[src/rtl/kw_credit_fifo.sv]
// Credit-managed receive FIFO: absorbs a no-backpressure valid stream and presents
// it as show-ahead ready/valid, returning one credit pulse per popped entry.
module kw_credit_fifo #(
  parameter  int DATA_WIDTH = 8,
  parameter  int DEPTH      = 4,
  localparam int CW         = $clog2(DEPTH + 1)
) (
  input  logic                  clock,
  input  logic                  reset_n,
  input  logic                  i_v,
  input  logic [DATA_WIDTH-1:0] i,
  output logic                  o_v,
  output logic [DATA_WIDTH-1:0] o,
  input  logic                  o_ready,
  output logic                  credit_o,
  output logic [CW-1:0]         count,
  output logic                  overflow
);

  localparam int PW = (DEPTH > 1) ? $clog2(DEPTH) : 1;

  logic [DATA_WIDTH-1:0] mem_q [DEPTH];
  logic [PW-1:0]         wptr_q, wptr_d;
  logic [PW-1:0]         rptr_q, rptr_d;
  logic [CW-1:0]         count_q, count_d;
  logic                  credit_q;
  logic                  overflow_q, overflow_d;
  logic                  full;
  logic                  push;
  logic                  pop;

  // Pointers wrap explicitly so non-power-of-2 depths work.
  function automatic logic [PW-1:0] ptr_inc(input logic [PW-1:0] p);
    return (p == PW'(DEPTH - 1)) ? '0 : p + PW'(1);
  endfunction

  always_comb begin
    full       = (count_q == CW'(DEPTH));
    pop        = (count_q != '0) && o_ready;
    push       = i_v && (!full || pop);
    wptr_d     = push ? ptr_inc(wptr_q) : wptr_q;
    rptr_d     = pop  ? ptr_inc(rptr_q) : rptr_q;
    overflow_d = overflow_q || (i_v && !push);
    count_d    = count_q;
    case ({push, pop})
      2'b10:   count_d = count_q + CW'(1);
      2'b01:   count_d = count_q - CW'(1);
      default: count_d = count_q;
    endcase
  end

  always_ff @(posedge clock or negedge reset_n) begin
    if (!reset_n) begin
      wptr_q     <= '0;
      rptr_q     <= '0;
      count_q    <= '0;
      credit_q   <= 1'b0;
      overflow_q <= 1'b0;
    end else begin
      wptr_q     <= wptr_d;
      rptr_q     <= rptr_d;
      count_q    <= count_d;
      credit_q   <= pop;
      overflow_q <= overflow_d;
    end
  end

  // Storage is deliberately not reset; o is gated by o_v instead.
  always_ff @(posedge clock) begin
    if (push) mem_q[wptr_q] <= i;
  end

  assign o_v      = (count_q != '0);
  assign o        = o_v ? mem_q[rptr_q] : '0;
  assign credit_o = credit_q;
  assign count    = count_q;
  assign overflow = overflow_q;

endmodule

[config.mk]
export PLATFORM = ihp-sg13g2
export DESIGN_NAME = kw_credit_fifo
export DESIGN_NICKNAME = d
export VERILOG_FILES = /design/src/rtl/kw_credit_fifo.sv
export SDC_FILE = /design/constraint.sdc
export NUM_CORES = 1
export LEC_CHECK = 0
export CAP_MARGIN = 0
export CORE_MARGIN = 35
export CORE_UTILIZATION = 40
export CTS_BUF_LIST = sg13g2_buf_4 sg13g2_buf_8 sg13g2_buf_16
export DETAILED_ROUTE_END_ITERATION = 8
export DONT_BUFFER_PORTS = 1
export PLACE_DENSITY = 0.56
export REMOVE_ABC_BUFFERS = 1
export SLEW_MARGIN = 25
export SYNTH_ARGS = -nofsm -noshare
export SYNTH_HDL_FRONTEND = slang
export SYNTH_SLANG_ARGS = --single-unit
[constraint.sdc]
create_clock -name clock -period 2.51 [get_ports clock]
set_input_delay 0.1255 -clock clock [delete_from_list [all_inputs] [get_ports clock]]
set_output_delay 0.1255 -clock clock [all_outputs]
set_load 0.005 [all_outputs]
==> results by group, run 1 <==
Die
  • Tap Cells: 0
  • Row count: 24
  • Core ar.: 8490 um2
  • Initial Util: 41.4%
  • Die Wd: 164 um
  • Die height: 164 um
  • IO Count: 26
  • Die ar.: 26800 um2

Min path
  • Worst Hold Class: input port to flip-flop
  • Critical hold path startpoint: i_v

GRT
  • Number of antenna violations at the first check in global routing: 0
  • Global-route wire length before repair: 9070 um
  • Vias in the first global route: 1193
  • Pin count of the biggest net entering global routing: 10
  • GR Overflow Total: 0
  • Overall routing resource usage: roughly 3.2%

STA
  • Final slew viol count: 0
  • Final Hold Vio Count: 0
  • Post-layout min period: between 1 and 1.5 ns
  • Min Hold Slack: 0.0180 ns
  • Peak Freq: about 0.73 GHz
  • Setup TNS: 0 ns
  • Final-report setup violation count: 0
  • Final Skew: 0.00474 ns
  • Worst-margin pin slew: 0.533 ns
  • RSZ-0062 raised after global routing: no
  • Max-fanout violation count: 0
  • Final period util: 54.3%
  • Rel. slew slack: 78.7%
  • Final worst setup slack: about 1.1 ns

Detailed routing
  • DR iter-0 viols: 43
  • WL Metal4: 8 um
  • DRT Pass-1 Iters: 4
  • Routed wire length: 6110 um
  • Routed wl Metal3: between 2000 and 3000 um
  • Routed vias: ~1100
  • DR WL/cell: 31.2 um
  • Routed Metal2 length: 3320 um
  • Final antenna-violating net count: 0
  • DR vias/cell: 5.72
  • DRC: 0

Cells and area
  • Final instance area: 4020 um2
  • Share of cells above drive strength 1: 9.18%
  • Layout area overhead: 14.3%
  • ANT cells: 0
  • Finished Core Util: a little under half
  • Post-route insts no fill: between 150 and 200
  • Nets: 203

Placed design
  • Port Buffers: 0
  • Total placed cells including tap cells: 170
  • Post-DP HPWL: 4460 um
  • Final GP Congestion: 0.489
  • Worst slack at placement: 1.25 ns
  • Placed instance area: approximately 3700 um2

Critical path
  • Worst-path cell chain: buf_1 > mux4_1 > nor2b_1
  • Crit path DAT: 1.24 ns
  • RR Startpoint: count[2]$_DFFE_PN0P_
  • Critical Path Source Type: flip-flop
  • Setup crit end kind: primary output
  • Crit path required time: 2.38 ns
  • Worst Setup Path Type: flip-flop to primary output
  • Worst Setup SP: rptr_q[0]$_DFFE_PN0P_
  • CP peak stage delay: 0.32 ns
  • Critical path fanouts, max: 6
  • Slowest stage cell, crit path: dfrbpq_1

Yosys
  • Mean post-synth cell area: approximately 26 um2
  • Post-Syn Instances: between 100 and 150
  • Post-synthesis compound-gate area fraction: roughly 2.2%
  • Flop and latch count out of synthesis: 41
  • Synthesized area: about 3500 um2
  • Warnings from Yosys: 1
  • Main combinational cell family by area after synthesis: multiplexers
  • Simple-Gate Fraction of Synth Area: around 10%
  • Mux share of post-synthesis cell area: around a quarter
  • Yosys cell types: 30
  • Seq/Total Area, Yosys: 57.1%
  • Post-synthesis xor/xnor area fraction: 1.24%

Clocking
  • Num CTS Buffers: 9
  • Skew-Pair Late Insertion Delay: 0.23 ns
  • Max Root-Sink Buffers: 2
  • Clk sink count: 41
  • TritonCTS clock tree: done
  • CTS clk-pin slew, worst paths: 0.05 ns
  • Post-CTS setup buffers: 0
  • Root Buffer: buf_4
  • H-tree depth: 3

Power and ir drop
  • Power Total: 2.49 mW
  • Pwr/cell area: ~620 nW/um2
  • Static leakage: 300 nW
  • Max VDD drop: 0.00304 V

Outcome
  • Run status: completed

Flow run
  • # Max-Cap Violations: 0
critical path: cells and delay by family, from the launching register on:
family / cells / cell delay [ns]
mux: 1 / 0.29
buf+inv: 1 / 0.29
flops: 1 / 0.32
simple gates: 1 / 0.10
where the power goes:
group | switching [mW] | internal (mW)
clock | 0.155 | 0.140
combinational | 0.267 | 0.455
sequential | 0.141 | 1.33
total | 0.564 | 1.92
sequential cells by signal (all words and copies together), names as in the netlist:
register,cells
wptr_q,2
rptr_q,2
count,3
overflow,1
credit_o,1
mem_q,32
cell usage in the layout, fill, tap and decap left out, types with 2 or more instances in the layout:
cell,instances
dfrbpq_1,41
mux2_1,32
tiehi,32
inv_1,11
nor2b_1,10
buf_4,9
dlygate4sd3_1,9
mux4_1,8
buf_1,8
nor2_1,5
nand2b_1,4
nand2_1,4
nor3_2,3
a21o_1,2
xnor2_1,2
o21ai_1,2
nor3_1,2
layout make-up:
cell class,count,area (um2)
multi-input combinational,86,1390
clock buffer,9,131
fill,487,4470
clock inverter,7,38.1
inverter,4,21.8
tie,32,232
timing repair buffer,17,205
sequential,41,2010
worst paths after layout:
kind	cells after the start	end	slack, ns
setup / recovery	3	o[5]	1.15
hold / removal	2	wptr_q[0]$_DFFE_PN0P_	0.02
setup reg to reg	4	mem_q[2][1]$_DFFE_PP_	1.29
hold reg to reg	1	overflow$_DFF_PN0_	0.31
max in group asynchronous	2	count[1]$_DFFE_PN0P_	1.81
min in group asynchronous	1	wptr_q[1]$_DFFE_PN0P_	0.39
kinds of logic (layout without fill, tap and decap cells):
family / count (synthesis) / in the layout
mux: 41 / 41
flops: 41 / 41
simple gates: 35 / 35
buf+inv: 9 / 37
compound gates: 7 / 7
xor+xnor: 3 / 3
other cells: 1 / 32
synth_stat cells:
| library cell | count | area (um2) |
|---|---|---|
| nand2_1 | 4 | 29.0 |
| and4_1 | 1 | 14.5 |
| a21o_1 | 2 | 25.4 |
| dfrbpq_1 | 41 | 2010 |
| buf_16 | 1 | 45.4 |
| nor3_2 | 3 | 49.0 |
| mux2_2 | 1 | 20.0 |
| nand2b_1 | 4 | 36.3 |
| xor2_1 | 1 | 14.5 |
| buf_8 | 1 | 23.6 |
| nand3_1 | 1 | 9.07 |
| a21oi_1 | 1 | 9.07 |
| nor2_1 | 5 | 36.3 |
| nor2b_1 | 10 | 90.7 |
| a22oi_1 | 1 | 10.8 |
| buf_1 | 1 | 7.26 |
| inv_1 | 4 | 21.8 |
| nor4_2 | 1 | 21.8 |
| nor3_1 | 2 | 18.1 |
| nor2_2 | 1 | 10.9 |
| mux4_1 | 8 | 305 |
| mux2_1 | 32 | 581 |
| or4_2 | 1 | 16.3 |
| tiehi | 1 | 7.26 |
| xnor2_1 | 2 | 29.0 |
| buf_2 | 2 | 18.1 |
| a221oi_1 | 1 | 14.5 |
| o21ai_1 | 2 | 18.1 |
| nand2b_2 | 1 | 14.5 |
| nor2b_2 | 1 | 12.7 |
timing repair:
action,in CTS,in global routing
hold endpoints to repair,10,8
gates resized for setup,0,0
hold buffers,2,7
setup endpoints to repair,0,0
metal layers:
metal / GRT usage (%) / part of all wire, %
Metal5: 0 / 0
Metal4: 0 / 0.13
Metal3: 5.23 / 46
Metal2: 7.91 / 54
(Power assumes the default switching activity.)
==> run 2, diff against run 1 <==
clock period = 1.4 ns   (was 2.51 ns; I/O delays follow)
==> run 2 against run 1 <==
- clock-buffer cell count stayed put
- total power is 80% higher
- die area stayed put
- largest cell class unchanged
- register-to-register slack worse by 0.99 ns
==> results by group, run 2 (same netlist as run 1, synthesis figures left out) <==
Outcome
  • Run status: completed

GRT
  • Number of antenna violations at the first check in global routing: 0
  • Global Route Metal4 Usage: 0%
  • Overall routing resource usage: 3.25%
  • Metal2 usage: 8.03%
  • GR Overflow Total: 0
  • Most used routing layer: Metal2
  • Vias in the first global route: 1304
  • Global-route wire length before repair: 9220 um
  • Pin count of the biggest net entering global routing: 10
  • Routing usage on Metal3: 5.26%

STA
  • Final-report setup violation count: 0
  • Worst-margin pin slew: around 0.25 ns
  • Final Skew: 0.00349 ns
  • Setup TNS: 0 ns
  • Final Hold Vio Count: 0
  • Final period util: a little over four fifths
  • Final slew viol count: 0
  • Max-fanout violation count: 0
  • Peak Freq: 0.849 GHz
  • Rel. slew slack: 90.1%
  • RSZ-0062 raised after global routing: no
  • Post-layout min period: 1.18 ns
  • Min Hold Slack: 0.0302 ns

Critical path
  • Worst Setup Path Type: flip-flop to primary output
  • Worst R2R End: mem_q[0][3]$_DFFE_PP_
  • Slowest stage cell, crit path: dfrbpq_1
  • Worst-path cell chain: buf_2 > mux4_1 > nor2b_1
  • Critical Path Source Type: flip-flop
  • Setup crit end kind: primary output
  • R2r worst-path depth: 4
  • FF-to-FF setup slack: 0.30 ns
  • CP peak stage delay: about 0.28 ns
  • RR Startpoint: count[2]$_DFFE_PN0P_
  • Critical path fanouts, max: 6
  • Crit path required time: 1.33 ns
  • Crit path DAT: 1.11 ns

Clocking
  • Clk sink count: 41
  • Skew-Pair Late Insertion Delay: 0.22 ns
  • CTS clk-pin slew, worst paths: ~0.05 ns
  • Num CTS Buffers: 9
  • H-tree depth: 3
  • TritonCTS clock tree: done
  • Max Root-Sink Buffers: 2
  • Root Buffer: buf_4

Detailed routing
  • Routed wire length: 6140 um
  • WL Metal4: 55 um
  • Routed Metal2 length: 3330 um
  • DR iter-0 viols: 59
  • Final antenna-violating net count: 0
  • DR vias/cell: 5.64
  • DRT Pass-1 Iters: 4
  • Routed vias: ~1100
  • DR WL/cell: between 30 and 40 um
  • Routed wl Metal3: between 2000 and 3000 um
  • DRC: 0

Die
  • Die ar.: between 20000 and 30000 um2
  • Die Wd: 164 um
  • Tap Cells: 0
  • Die height: roughly 160 um
  • IO Count: 26
  • Initial Util: roughly two fifths
  • Row count: 24
  • Core ar.: 8490 um2

Power and ir drop
  • Seq pwr share: 58.8%
  • Clock Power Share: a little under an eighth
  • Max VDD drop: 0.00326 V
  • Static leakage: 296 nW
  • Sw power: 1.02 mW
  • Pint: about 3.5 mW
  • Pwr/cell area: roughly 1100 nW/um2
  • Comb power frac: 29.4%
  • Net switching fraction of the power: between 20% and 30%
  • Power Total: around 4.5 mW

Min path
  • Hold Crit Depth: 3
  • Worst Hold Class: input port to flip-flop
  • Critical hold path startpoint: o_ready
  • Worst Hold Endpoint: count[2]$_DFFE_PN0P_

Cells and area
  • Final instance area: ~4100 um2
  • ANT cells: 0
  • Layout area overhead: 16.0%
  • Share of cells above drive strength 1: 10.4%
  • Top reg by flops: mem_q
  • Commonest cells after routing, fill and taps aside: dfrbpq_1 (41), mux2_1 (32), tiehi (32)
  • Commonest non-fill, non-tap cell in the layout: dfrbpq_1
  • Nets: between 200 and 250
  • Largest register FFs: 32

Placed design
  • Final GP Congestion: 0.491
  • Post-DP HPWL: between 4000 and 5000 um
  • Port Buffers: 0
  • Placed instance area: between 3000 and 4000 um2

Flow run
  • # Max-Cap Violations: 0
[run 2: changes by cell type in the layout (fill, tap and decap cells not counted), sizes merged]
cell / before / now
dlygate4sd3: 9 / 11
buf: 17 / 20
[run 2: what timing repair did]
item | in CTS | in global routing
resized for setup | 0 | 0
endpoints found under the hold margin | 46 | 0
setup buffers | 0 | 0
hold buffers | 11 | 0
setup endpoints to repair | 0 | 0
[run 2: layout make-up]
class	instances	area (um2)
Fill cell	493	4410
Sequential cell	41	2010
Inverter	4	21.8
Clock buffer	9	131
Multi-Input combinational cell	86	1390
Clock inverter	7	38.1
Timing Repair Buffer	22	265
Tie cell	32	232
[run 2: critical path: cells and delay by family (launching register included)]
kind | cells | cell delay [ns]
buffers and inverters | 1 | 0.23
AND/OR/NAND/NOR | 1 | 0.09
multiplexers | 1 | 0.27
flip-flops | 1 | 0.28
[run 2: metrics by stage]
stage	instances	utilization [%]	setup slack [ns]
after floorplan	163	-	0.268
after global placement	173	43.9	0.312
after detailed placement	173	43.9	0.284
after CTS	200	48.0	0.191
after global routing	201	48.1	0.128
final	201	48.1	0.222
[run 2: metal layers]
layer   vias up  part of all wire (%)
Metal1      625                     -
Metal4        0                  0.90
Metal5        -                     0
Metal3        9                    45
Metal2      500                    54
[run 2: worst max-delay path by stage]
stage                                      from               endpoint  depth (start not counted)
after global routing      rptr_q[0]$_DFFE_PN0P_                   o[2]                          3
after detailed placement   count[2]$_DFFE_PN0P_  mem_q[0][3]$_DFFE_PP_                          4
after CTS                 rptr_q[0]$_DFFE_PN0P_                   o[2]                          3
after global placement     count[2]$_DFFE_PN0P_  mem_q[0][3]$_DFFE_PP_                          4
after floorplan            count[1]$_DFFE_PN0P_  mem_q[2][0]$_DFFE_PP_                          4
final                     rptr_q[0]$_DFFE_PN0P_                   o[2]                          3
[run 2: power by group through the flow]
| stage | Combinational (mW) | Clock [mW] | Sequential [mW] |
|---|---|---|---|
| global placement | 1.30 | 0 | 2.66 |
| detailed placement | 1.32 | 0 | 2.67 |
| CTS | 1.37 | 0.547 | 2.65 |
| floorplan | 0.986 | 0 | 2.63 |
| finish | 1.32 | 0.526 | 2.63 |
| global route | 1.46 | 0.598 | 2.69 |
